### config.mk
export PLATFORM = ihp-sg13g2
export DESIGN_NAME = activation_stage
export DESIGN_NICKNAME = d
export VERILOG_FILES = /design/src/rtl/activation_stage_pkg.sv /design/src/rtl/activation_stage_fifo.sv /design/src/rtl/activation_stage.sv
export SDC_FILE = /design/constraint.sdc
export NUM_CORES = 1
export LEC_CHECK = 0
export BUFFER_PORTS_ARGS = -buffer_cell sg13g2_buf_1
export CORE_UTILIZATION = 48
export CTS_CLUSTER_DIAMETER = 60
export CTS_CLUSTER_SIZE = 5
export DETAILED_ROUTE_END_ITERATION = 16
export PLACE_DENSITY = 0.77
export SYNTH_ARGS = -nofsm -noshare
export SYNTH_HDL_FRONTEND = slang
export SYNTH_SLANG_ARGS = --single-unit
### constraint.sdc
create_clock -name clk -period 1 [get_ports clk]
set_clock_uncertainty 0.05 [all_clocks]
set_input_delay 0.2 -clock clk [delete_from_list [all_inputs] [get_ports clk]]
set_output_delay 0.2 -clock clk [all_outputs]
set_load 0.05 [all_outputs]
### src/rtl/activation_stage_pkg.sv
// Shared widths and occupancy states for the activation stage
// and its output buffer.
package activation_stage_pkg;

   localparam int unsigned MAC_W = 21;
   localparam int unsigned ACT_W = 8;
   localparam logic [ACT_W-1:0] ACT_MAX = 8'd255;

   typedef enum logic [1:0] {
      OCC_EMPTY = 2'd0,
      OCC_ONE   = 2'd1,
      OCC_FULL  = 2'd2
   } occ_e;

   function automatic int unsigned idx_w(int unsigned n);
      return (n > 1) ? $clog2(n) : 1;
   endfunction

endpackage

### src/rtl/activation_stage_fifo.sv
// Two-entry first-in first-out buffer with an explicit occupancy FSM.
// Entries are discarded by reset or clr.
module act_fifo
   import activation_stage_pkg::*;
#(
   parameter int unsigned DW = 8
) (
   input  logic          clk,
   input  logic          rst_n,
   input  logic          clr,
   input  logic          push,
   input  logic          pop,
   input  logic [DW-1:0] wdata,
   output logic          not_full,
   output logic          not_empty,
   output logic [DW-1:0] rdata
);

   occ_e          state_q, state_d;
   logic          wr_q, wr_d;
   logic          rd_q, rd_d;
   logic [DW-1:0] mem_q [2];
   logic [DW-1:0] mem_d [2];
   logic          do_push;
   logic          do_pop;

   assign not_full  = (state_q != OCC_FULL);
   assign not_empty = (state_q != OCC_EMPTY);
   assign rdata     = mem_q[rd_q];
   assign do_push   = push && not_full;
   assign do_pop    = pop && not_empty;

   always_comb begin
      state_d = state_q;
      wr_d    = wr_q;
      rd_d    = rd_q;
      mem_d   = mem_q;
      if (clr) begin
         state_d = OCC_EMPTY;
         wr_d    = 1'b0;
         rd_d    = 1'b0;
      end else begin
         if (do_push) begin
            mem_d[wr_q] = wdata;
            wr_d        = ~wr_q;
         end
         if (do_pop) begin
            rd_d = ~rd_q;
         end
         unique case (state_q)
            OCC_EMPTY: if (do_push) state_d = OCC_ONE;
            OCC_ONE: begin
               if (do_push && !do_pop) state_d = OCC_FULL;
               if (do_pop && !do_push) state_d = OCC_EMPTY;
            end
            OCC_FULL: if (do_pop) state_d = OCC_ONE;
            default: state_d = OCC_EMPTY;
         endcase
      end
   end

   always_ff @(posedge clk or negedge rst_n) begin
      if (!rst_n) begin
         state_q  <= OCC_EMPTY;
         wr_q     <= 1'b0;
         rd_q     <= 1'b0;
         mem_q[0] <= '0;
         mem_q[1] <= '0;
      end else begin
         state_q  <= state_d;
         wr_q     <= wr_d;
         rd_q     <= rd_d;
         mem_q[0] <= mem_d[0];
         mem_q[1] <= mem_d[1];
      end
   end

endmodule

### src/rtl/activation_stage.sv
// ReLU + rounded rescale + saturation of MAC results, tagged with a
// wrapping neuron index and buffered for the next layer.
module activation_stage
   import activation_stage_pkg::*;
#(
   parameter int unsigned N_NEURONS = 4,
   parameter int unsigned SHIFT     = 7
) (
   input  logic                          clk,
   input  logic                          rst_n,
   input  logic                          clr,
   input  logic                          in_valid,
   output logic                          in_ready,
   input  logic [MAC_W-1:0]              mac_result,
   output logic                          out_valid,
   input  logic                          out_ready,
   output logic [ACT_W-1:0]              out_data,
   output logic [idx_w(N_NEURONS)-1:0]  out_index,
   output logic                          layer_done,
   output logic                          overflow
);

   localparam int unsigned IW = idx_w(N_NEURONS);
   localparam int unsigned DW = IW + ACT_W;
   localparam logic [IW-1:0] LAST = IW'(N_NEURONS - 1);
   localparam logic [MAC_W:0] ONE_W = 1;
   // Half an LSB of the rescaled result; zero when SHIFT is 0.
   localparam logic [MAC_W:0] RND = (ONE_W << SHIFT) >> 1;

   logic [IW-1:0]    idx_q, idx_d;
   logic             ovf_q, ovf_d;
   logic             done_q, done_d;
   logic             neg;
   logic [MAC_W:0]   sum;
   logic [MAC_W:0]   r;
   logic             sat;
   logic [ACT_W-1:0] act;
   logic             accept;
   logic             pop;
   logic [DW-1:0]    rdata;

   assign neg = mac_result[MAC_W-1];
   assign sum = {1'b0, mac_result} + RND;
   assign r   = sum >> SHIFT;
   assign sat = !neg && (r > (MAC_W+1)'(ACT_MAX));

   always_comb begin
      act = r[ACT_W-1:0];
      if (neg) act = '0;
      else if (sat) act = ACT_MAX;
   end

   assign accept = in_valid && in_ready;
   assign pop    = out_valid && out_ready;

   always_comb begin
      idx_d  = idx_q;
      ovf_d  = ovf_q;
      done_d = 1'b0;
      if (clr) begin
         idx_d = '0;
         ovf_d = 1'b0;
      end else begin
         if (accept) begin
            idx_d = (idx_q == LAST) ? '0 : idx_q + 1'b1;
            if (sat) ovf_d = 1'b1;
         end
         done_d = pop && (out_index == LAST);
      end
   end

   always_ff @(posedge clk or negedge rst_n) begin
      if (!rst_n) begin
         idx_q  <= '0;
         ovf_q  <= 1'b0;
         done_q <= 1'b0;
      end else begin
         idx_q  <= idx_d;
         ovf_q  <= ovf_d;
         done_q <= done_d;
      end
   end

   act_fifo #(
      .DW(DW)
   ) u_fifo (
      .clk      (clk),
      .rst_n    (rst_n),
      .clr      (clr),
      .push     (accept),
      .pop      (pop),
      .wdata    ({idx_q, act}),
      .not_full (in_ready),
      .not_empty(out_valid),
      .rdata    (rdata)
   );

   assign out_data   = rdata[ACT_W-1:0];
   assign out_index  = rdata[DW-1:ACT_W];
   assign layer_done = done_q;
   assign overflow   = ovf_q;

endmodule

After elaboration in Yosys (flattened, before gate mapping)
Cells that the tools add are included.

operators by class
  add/subtract/negate cells = 2
  $lt $le $gt $ge = 4
  equality and inequality tests = 8
  mux-type cells = 25
  bitwise operators = 5
  reductions and logical operators = 21

operators with widths
  kind                                                                          count
  10-bit 2-to-1 mux                                                             4
  21-bit by 7-bit adder with 22-bit output, second input constant               1
  20-bit bitwise mux                                                            1
  2-bit 2-to-1 mux                                                              8
  8-bit 2-to-1 mux                                                              2
  15-bit by 8-bit > comparator with 1-bit output, second input constant         1
  10-bit demux with 1-bit select                                                1
  2-bit nonzero test                                                            5
  1-bit logical AND                                                             9
  1-bit 2-to-1 mux                                                              8
  2-bit == test, second input constant                                          3
  3-bit by 2-bit != test with 1-bit output, second input constant               2
  2-bit case mux with 3 select lines                                            1
  2-bit >= comparator, second input constant                                    2
  4-bit by 2-bit != test with 1-bit output, second input constant               1
  1-bit inverter with 2-bit output                                              2
  2-bit AND reduction                                                           2
  1-bit logical NOT                                                             3
  1-bit inverter                                                                3
  3-bit AND reduction                                                           1
  2-bit by 1-bit adder with 2-bit output, second input constant                 1
  2-bit by 1-bit == test with 1-bit output, second input constant               1
  2-bit logical NOT                                                             1
  2-bit by 1-bit less-than comparator with 1-bit output, second input constant  1
  2-bit != test, second input constant                                          1

storage, ports and cells
  register bits after elaboration = 28
  output and inout port bits = 14
  word-level logic and storage cells = 73

Depth between registers and ports, before layout
Gate-level depths: netlist of the first run.

  depth after elaboration = 9
  mapped depth = 6
  mapped depth without buffers = 5

Cells and area by module
A second synthesis of the first run with hierarchy kept.

second synthesis, totals
  cells, all modules = 128
  area, all modules = 2598.2 sq um

by module, submodules not included
  module            instances  cells an instance  area each (sq um)  seq. area each (sq um)
  act_fifo          1          81                 1981.3             1175.7
  activation_stage  1          47                 616.9              196.0

Worst setup path before layout of the first run
Ideal clock, no wire load.

  path kind = reg2reg
  start = reg u_fifo.state_q[1]
  end = reg u_fifo.mem_q[18] (netlist name)
  setup time = 0.122 ns
  arrival = 0.871 ns
  required time = 0.828 ns
  setup slack = -0.042 ns
  stages on the path, launching flop included = 6
  path buffers = 1
  cell sequence = dfrbpq_1 > nor2b_1 > inv_2 > nand3b_1 > buf_2 > mux2_1

between the ends
  cells in the longest elaborated chain, start to end = 4

RTL lines
  what                                      RTL line                     RTL
  start: declaration                        activation_stage_fifo.sv:19  occ_e state_q, state_d;
  start signal: assignment                  activation_stage_fifo.sv:70  state_q <= state_d;
  2-bit != test (*)                         activation_stage_fifo.sv:27  assign not_full = (state_q != OCC_FULL);
  via in_ready                              activation_stage.sv:13       output logic in_ready,
  1-bit logical AND                         activation_stage.sv:53       assign accept = in_valid && in_ready;
  1-bit logical AND (*)                     activation_stage_fifo.sv:30  assign do_push = push && not_full;
  2-bit AND reduction (no source line) (*)  n/a
  end: declaration                          activation_stage_fifo.sv:22  logic [DW-1:0] mem_q [2];

The timed path passes the listed nets; every way through them passes the cells marked *.
A chain may end at the register's enable or synchronous reset.

Final worst setup path of the first run
  start = reg u_fifo.rd_q
  end = out out_data[0]

between the ends
  cells in the longest elaborated chain, start to end = 4

RTL lines
  what                                                    RTL line                     RTL
  start: declaration                                      activation_stage_fifo.sv:21  logic rd_q, rd_d;
  start signal: assignment                                activation_stage_fifo.sv:72  rd_q <= rd_d;
  1-bit inverter with 2-bit output (implied by the code)  activation_stage_fifo.sv:29  assign rdata = mem_q[rd_q];
  10-bit 2-to-1 mux (implied by the code) (3 in a row)    activation_stage_fifo.sv:29
  end: declaration                                        activation_stage.sv:17       output logic [ACT_W-1:0] out_data,

No other way between the ends. The select of a mux whose other input is x is not followed.

==> results of run 1 <==
power groups by stage:
stage | clock (mW) | combinational [mW] | sequential [mW]
2_1_floorplan | 0 | 0.390 | 1.86
3_3_place_gp | 0 | 0.634 | 1.87
3_5_place_dp | 0 | 0.650 | 1.88
4_1_cts | 0.418 | 0.681 | 1.86
5_1_grt | 0.456 | 0.748 | 1.88
6_report | 0.411 | 0.698 | 1.86
cells by family after synthesis:
group | share of synthesized area, %
flip-flops | 52.90
XOR/XNOR | 4.479
AND/OR/NAND/NOR | 19.80
AO/OA/AOI/OAI | 9.446
multiplexers | 9.797
buffers and inverters | 3.569
sequential cells by signal, summed over array words and instances (netlist names):
name and cells:
u_fifo.mem_q 20, u_fifo.rd_q 1, layer_done 1, idx_q 2
u_fifo.wr_q 1, u_fifo.state_q 2, overflow 1
final timing paths:
check / depth (start not counted) / end / slack, ns / start
min in group asynchronous: 1 / u_fifo.mem_q[15] / 0.19 / rst_n
max reg2reg: 6 / u_fifo.mem_q[19] / 0.03 / u_fifo.state_q[1]
min reg2reg: 2 / u_fifo.mem_q[0] / 0.24 / u_fifo.mem_q[0]
max: 3 / out_data[0] / -0.03 / u_fifo.rd_q
min: 2 / u_fifo.state_q[1] / 0.13 / out_ready
max in group asynchronous: 2 / u_fifo.mem_q[10] / 0.41 / rst_n
synth_stat cells, types with 2 or more instances:
cell type	instances	area, sq um
nor2_1	6	43.55
dfrbpq_1	28	1372
o21ai_1	18	163.3
nor2b_1	4	36.29
inv_1	6	32.66
nor3_1	10	90.72
and2_1	2	18.14
xor2_1	5	72.58
or2_1	3	27.22
nand2_1	20	145.2
mux2_1	14	254.0
xnor2_1	3	43.55
a21o_1	2	25.40
nand3_1	4	36.29
buf_2	5	45.36
nor4_1	2	21.77
nand4_1	2	21.77
a21oi_1	5	45.36
metrics by stage:
step	setup TNS, ns	setup slack (ns)	hold WS (ns)
floorplan	0	0.02598	0.2081
global placement	-1.006	-0.1013	0.2226
detailed placement	-1.491	-0.1119	0.2275
CTS	-0.3277	-0.04047	0.1204
global route	-0.6384	-0.06795	0.1315
finish	-0.2291	-0.03017	0.1276
critical path: stages, from the launching register on:
cell      delay, ns
dfrbpq_2       0.21
buf_8          0.09
mux2_1         0.18
buf_8          0.10
cell type report:
type | instances | area, sq um
fillers | 256 | 1863
flip-flops and latches | 28 | 1375
multi-input cells | 106 | 1138
repair buffers | 74 | 747.5
clock buffers | 5 | 72.58
inverters | 7 | 43.55
placed cells by master (no fill, tap or decap), types with 2 or more instances in the layout:
| master | n |
|---|---|
| a21o_1 | 2 |
| a21oi_1 | 5 |
| and2_1 | 2 |
| buf_1 | 50 |
| buf_2 | 10 |
| buf_4 | 9 |
| buf_8 | 10 |
| dfrbpq_1 | 26 |
| dfrbpq_2 | 2 |
| inv_1 | 6 |
| mux2_1 | 13 |
| nand2_1 | 20 |
| nand3_1 | 4 |
| nand4_1 | 2 |
| nor2_1 | 6 |
| nor2b_1 | 3 |
| nor3_1 | 10 |
| nor4_1 | 2 |
| o21ai_1 | 18 |
| or2_2 | 2 |
| xnor2_1 | 3 |
| xor2_1 | 5 |
repair_timing:
item                                    in CTS  in global routing
setup buffers                                2                  6
endpoints found under the setup margin      25                 21
resized for setup                           15                  7
pin swaps                                    0                  4
routing by layer:
layer	wire length [um]	share of wire [%]	global-route usage, %	vias up
Metal2	3053	60	18.01	591
Metal4	99	2.0	0	0
Metal3	1915	38	7.816	30
Metal1	-	-	-	679
Metal5	0	0	0	-
==> qor.txt, run 1 <==
MaxCap Viol Count - 0
antenna-violating nets left - 0
Max clock buf depth - 2
n_diodes - 0
initial DRC count - 89
hold_buf cts - 0
Worst IR Drop VDD - 4.843 mV
status - complete, but fails checks
Final nets - 248
Hold Path Class - in2reg
drt pass-1 iters - 4
Primary FF master, synth - dfrbpq_1
Sw Share - 22.25%
H-Tree Depth - 2
area grow syn2layout - 30.23%
Total Power - 2.969 mW
Psw - 660.4 uW
GRT Total Usage - 6.093%
unrepaired setup endpoints after global routing - yes
Cell variety after synth - 26
# rows - 19
final core utilization - 64.44%
height of the die - 108.5 um
root buffer cell - buf_4
Worst Setup End Kind - primary output
number of global-route vias before repair - 1341
Synth Warn # - 1
dpl cells - 207
setup violators final - 10
routed vias - 1300
max-fanout violation count - 0
initial antenna violation count - 0
worst setup path category - reg2out
max-slew violations - 0
post-route cell area - 3377 sq um
failing checks - setup timing
Flop pwr share - 62.6%
CTS Buf Count - 5
critical path arrival - 0.78 ns
n_taps - 0
Clk Latency, worst-skew pair - 0.20 ns
Power Density - 879.1 nW/um^2
Initial Util - 49.48%
Clock transition at path regs - 0.05 ns
pin count of the biggest net entering global routing - 9
CTS sink cnt - 28
peak fanout along the critical path - 7
Yosys reg bits - 28
clock period minus worst slack - 1.030 ns
Cell Int Power - 2.308 mW
routability cong. - 0.5289
first-pass GRT wire length - 8100 um
routed wire length - 5067 um
Max-slew headroom - 90.72%
total die area - 11770 sq um
Vias/cell - 5.909
Worst EP required - 0.75 ns
Mean Syn Cell Area - 17.64 sq um
wire per inst - 23.03 um
syn nets - 173
Area after DPL - 3168 sq um
Slew @ Worst Pin - 0.2327 ns
I/O pins - 40
Highest Clock Rate - 970.7 MHz
HPWL after DPL - 3959 um
TritonCTS clock tree - done
Comb power frac - 23.5%
Synth Cell Area - 2593 sq um
period utilisation layout - 103.0%
gr ovfl total - 0
ratio of cells with drive above 1 in the final layout - 17.27%
Syn Inst Count - 147
final hold vios - 0
# DRC - 0
Worst Setup Start Kind - register
Core Region - 5240 sq um
Die X - 108.5 um
Final Instance Count excl. Fillers - 220
Clk pwr share - 13.8%
Seq/Total Area, Yosys - 52.90%
leakage - 141.1 nW
setup ws final - -0.03017 ns
Buffers on Ports - 33
Note: power is estimated with default switching activity, not from simulation.
==> inputs of run 2 (changes only) <==
CORE_UTILIZATION = 57   (was 48)
GPL_ROUTABILITY_DRIVEN = 0   (was not set)
PLACE_DENSITY = 0.86   (was 0.77)
clock period = 1.3 ns   (was 1 ns; I/O delays follow)
==> qor.txt, run 2 (synthesis results as in run 1) <==
Comb power frac - 19.7% (-3.8 points)
Final nets - 219 (-12%)
multi-input logic area - 1129 sq um (-0.80%)
crit-path max cell delay - 0.25 ns (+0.04 ns)
Buffers & Inverters on Critical Path - 2 (unchanged)
# DRC - 0 (unchanged)
Die X - 102.4 um (-5.6%)
Top reg by flops - u_fifo.mem_q
Slew @ Worst Pin - 0.2249 ns (-0.007743 ns)
Clk Latency, worst-skew pair - 0.20 ns (about the same)
Max clock buf depth - 2 (unchanged)
Register Area - 1374 sq um (-0.13%)
routed wire length - 4433 um (-13%)
pin count of the biggest net entering global routing - 9 (unchanged)
Clk pwr share - 11.4% (-2.4 points)
wire per inst - 23.21 um (+0.77%)
area grow syn2layout - 14.07%
root buffer cell - buf_2
antenna-violating nets left - 0 (unchanged)
routed vias - 1192 (-8.3%)
worst setup path category - reg2out
Initial Util - 60.47% (+11 points)
critical path arrival - 0.90 ns (+0.12 ns)
Cell Int Power - 1.599 mW (-31%)
Top Family by Delay on Critical Path - buffers and inverters
height of the die - 102.4 um (-5.6%)
final hold vios - 0 (unchanged)
clock period minus worst slack - 1.214 ns
Buffers on Ports - 33 (unchanged)
most frequent cells in the layout - buf_1 (35), dfrbpq_1 (27), nand2_1 (20)
Psw - 467.6 uW (-29%)
Worst Setup End Kind - primary output
max-slew violations - 0 (unchanged)
status - finished clean
Core Region - 4287 sq um (-18%)
Worst IR Drop VDD - 4.535 mV (-6.4%)
total die area - 10500 sq um (-11%)
CTS sink cnt - 28 (unchanged)
largest registers - u_fifo.mem_q x20, idx_q x2, u_fifo.state_q x2
peak fanout along the critical path - 7 (unchanged)
MaxCap Viol Count - 0 (unchanged)
drt pass-1 iters - 4 (unchanged)
n_taps - 0 (unchanged)
Flop pwr share - 68.9% (+6.3 points)
commonest non-fill, non-tap cell in the layout - buf_1
# rows - 17 (-2)
number of global-route vias before repair - 1220 (-9.0%)
HPWL after DPL - 3670 um (-7.3%)
CTS Buf Count - 5 (unchanged)
dpl cells - 186 (-10%)
gr ovfl total - 0 (unchanged)
H-Tree Depth - 2 (unchanged)
Crit-path slowest cell - dfrbpq_2
unrepaired setup endpoints after global routing - no
first-pass GRT wire length - 7300 um (-9.9%)
Max-slew headroom - 91.03% (+0.31 points)
leakage - 95.33 nW (-32%)
setup violators final - 0 (-10)
Cell Chain, Critical Path - buf_4 -> mux2_1 -> buf_2
Power Density - 698.7 nW/um^2 (-21%)
Hold Path Class - in2reg
Highest Clock Rate - 823.6 MHz
initial DRC count - 78 (-12%)
fillcell total - 216 (-16%)
Sw Share - 22.63% (+0.38 points)
period utilisation layout - 93.39%
n_diodes - 0 (unchanged)
Clock transition at path regs - 0.07 ns (+0.02 ns)
Final Instance Count excl. Fillers - 191 (-13%)
initial antenna violation count - 0 (unchanged)
ratio of cells with drive above 1 in the final layout - 9.948% (-7.3 points)
Vias/cell - 6.241 (+5.6%)
Worst Setup Start Kind - register
max FFs per register - 20 (unchanged)
I/O pins - 40 (unchanged)
max-fanout violation count - 0 (unchanged)
Worst EP required - 0.99 ns (+0.24 ns)
TritonCTS clock tree - done
GRT Total Usage - 6.368% (+0.27 points)
final setup TNS - 0 ns (+0.2291 ns)
==> run 2: cell count changes in the layout (fill, tap and decap cells not counted), moves of 2 or more <==
cell   delta
buf_1    -15
buf_8     -9
buf_4     -7
buf_2     +2
or2_1     +2
or2_2     -2
==> run 2: timing repair <==
action | in CTS | in global routing
cloned | 0 | 0
hold buffers | 0 | 0
setup endpoints to repair | 7 | 6
setup buffers | 0 | 0
gates resized for setup | 3 | 6
==> run 2: per-layer routing <==
layer / global-route usage [%] / routed length [um]
Metal2: 17.52 / 2437
Metal3: 9.010 / 1885
Metal4: 0.1398 / 110
Metal5: 0 / 0
==> run 2: path summary, 6_finish.rpt <==
kind,start,end,slack (ns),cells after the start
worst min register to register,u_fifo.mem_q[4],u_fifo.mem_q[4],0.24,2
worst max-delay path,u_fifo.rd_q,out_data[4],0.09,3
worst max register to register,u_fifo.state_q[1],u_fifo.mem_q[13],0.23,6
min in group asynchronous,rst_n,u_fifo.mem_q[7],0.35,1
max in group asynchronous,rst_n,idx_q[0],0.59,3
worst min-delay path,out_ready,u_fifo.state_q[1],0.18,2
==> run 2: area by class of cell <==
class,count,area share (%)
Inverter,7,1.350
Timing Repair Buffer,45,12.52
Sequential cell,28,46.44
Multi-Input combinational cell,106,38.16
Clock buffer,5,1.534
==> run 2: power groups by stage <==
stage | Combinational (mW) | Clock (mW) | Sequential (mW)
finish | 0.407 | 0.236 | 1.42
global placement | 0.385 | 0 | 1.44
floorplan | 0.298 | 0 | 1.43
detailed placement | 0.399 | 0 | 1.45
CTS | 0.402 | 0.244 | 1.42
global route | 0.444 | 0.270 | 1.43
==> run 2: stage by stage <==
stage	total power [mW]	instance area, sq um	worst slack (ns)	hold WS (ns)	util (%)
2_1_floorplan	1.726	2593	0.2575	0.2123	-
3_3_place_gp	1.821	2892	0.1420	0.2211	67.46
3_5_place_dp	1.845	2892	0.07291	0.2279	67.46
4_1_cts	2.069	2947	0.02780	0.1780	68.73
5_1_grt	2.146	2957	0.006972	0.1817	68.98
6_report	2.066	2957	0.08589	0.1838	68.98
==> inputs of run 3 (changes only) <==
CELL_PAD_IN_SITES_DETAIL_PLACEMENT = 1   (was not set)
CELL_PAD_IN_SITES_GLOBAL_PLACEMENT = 1   (was not set)
CORE_UTILIZATION = 45   (was 57)
PLACE_DENSITY = 0.84   (was 0.86)
==> qor.txt, run 3 (synthesis results as in run 1) <==
initial antenna violation count - 0 (unchanged)
worst setup path category - reg2out
Worst EP required - 0.99 ns (about the same)
Worst Setup End Kind - primary output
Clock transition at path regs - 0.05 ns (-0.02 ns)
Metal4 WL post-DR - 17 um (-85%)
MaxCap Viol Count - 0 (unchanged)
critical path arrival - 0.93 ns (+0.03 ns)
height of the die - 110.9 um (+8.3%)
# rows - 19 (+2)
largest registers - u_fifo.mem_q x20, idx_q x2, u_fifo.state_q x2
Top reg by flops - u_fifo.mem_q
routed vias - 1139 (-4.4%)
worst hold slack - 0.1924 ns (+0.008623 ns)
area grow syn2layout - 14.56%
routed wire length - 4993 um (+13%)
H-Tree Depth - 2 (unchanged)
gr ovfl total - 0 (unchanged)
ratio of cells with drive above 1 in the final layout - 6.250% (-3.7 points)
root buffer cell - buf_4
wire per inst - 26.01 um (+12%)
Initial Util - 47.90% (-13 points)
Metal2 Routed Length - 2929 um (+20%)
Worst IR Drop VDD - 4.549 mV (+0.30%)
max-fanout violation count - 0 (unchanged)
max FFs per register - 20 (unchanged)
period utilisation layout - 95.72% (+2.3 points)
Final nets - 220 (+0.46%)
CTS Buf Count - 5 (unchanged)
fillcell total - 365 (+69%)
Worst Setup Start Kind - register
Metal3 WL post-DR - 2046 um (+8.5%)
Hold Path Class - in2reg
max-slew violations - 0 (unchanged)
status - finished clean
Power Density - 719.9 nW/um^2 (+3.0%)
commonest non-fill, non-tap cell in the layout - buf_1
Area after DPL - 2890 sq um (about the same)
Vias/cell - 5.932 (-4.9%)
most frequent cells in the layout - buf_1 (43), dfrbpq_1 (28), nand2_1 (20)
CTS sink cnt - 28 (unchanged)
setup ws final - 0.05567 ns (-0.03021 ns)
Max clock buf depth - 2 (unchanged)
Core Region - 5412 sq um (+26%)
number of global-route vias before repair - 1277 (+4.7%)
GRT Total Usage - 6.098% (-0.27 points)
initial DRC count - 43 (-45%)
n_taps - 0 (unchanged)
HPWL after DPL - 4125 um (+12%)
clock period minus worst slack - 1.244 ns (+0.03021 ns)
first-pass GRT wire length - 8236 um (+13%)
final setup TNS - 0 ns (unchanged)
hold_buf cts - 0 (unchanged)
Buffers on Ports - 33 (unchanged)
Setup Slack @ Placement - 0.03069 ns (-0.04222 ns)
I/O pins - 40 (unchanged)
TritonCTS clock tree - done
pin count of the biggest net entering global routing - 9 (unchanged)
antenna-violating nets left - 0 (unchanged)
Clk Latency, worst-skew pair - 0.19 ns (about the same)
# DRC - 0 (unchanged)
Max-slew headroom - 90.70% (-0.33 points)
drt pass-1 iters - 4 (unchanged)
Highest Clock Rate - 803.6 MHz (-2.4%)
post-route cell area - 2970 sq um (+0.43%)
final core utilization - 54.88% (-14 points)
unrepaired setup endpoints after global routing - no
peak fanout along the critical path - 8 (+1)
n_diodes - 0 (unchanged)
Slew @ Worst Pin - 0.2331 ns (+0.008191 ns)
setup violators final - 0 (unchanged)
reg-to-reg setup timing slack - 0.16 ns (-0.07 ns)
final hold vios - 0 (unchanged)
Die X - 110.9 um (+8.3%)
total die area - 12300 sq um (+17%)
leakage - 148.0 nW (+55%)
run 3: worst paths after layout:
| check | from | end | depth (start not counted) |
|---|---|---|---|
| worst min-delay path | out_ready | u_fifo.state_q[1] | 2 |
| worst min register to register | u_fifo.mem_q[13] | u_fifo.mem_q[13] | 2 |
| max in group asynchronous | rst_n | u_fifo.wr_q | 2 |
| worst max register to register | u_fifo.state_q[1] | u_fifo.mem_q[15] | 7 |
| min in group asynchronous | rst_n | u_fifo.mem_q[11] | 1 |
| worst max-delay path | u_fifo.rd_q | out_index[1] | 3 |
run 3: final cells by class:
cell class              count  area, sq um  share of cell area (%)
multi-input cells         106         1132                   38.12
repair buffers             46        353.8                   11.91
flip-flops and latches     28         1372                   46.18
inverters                   7        39.92                   1.344
clock buffers               5        72.58                   2.443
run 3: stage by stage:
| step | total power, mW | cells |
|---|---|---|
| 5_1_grt | 2.229 | 192 |
| 3_5_place_dp | 1.854 | 187 |
| 4_1_cts | 2.153 | 192 |
| 3_3_place_gp | 1.827 | 187 |
| 6_report | 2.138 | 192 |
| 2_1_floorplan | 1.726 | 147 |
run 3: layer usage:
metal	track usage, %	up-vias	share of wire, %
Metal5	0	-	0
Metal4	0	0	0.34
Metal3	8.568	4	41
Metal2	16.92	512	59
Metal1	-	623	-
run 3: repair_timing:
action | CTS | global route
setup buffers | 0 | 0
resized for setup | 0 | 3
setup endpoints to repair | 0 | 6
run 3: critical path, cell delays in order (launching register included):
cell and delay (ns):
dfrbpq_1 0.26, buf_8 0.13, mux2_1 0.17, buf_1 0.19
run 3: report_power, final:
group | internal [mW] | switching [mW]
logic | 0.148 | 0.258
registers | 1.37 | 0.0574
clock network | 0.142 | 0.161
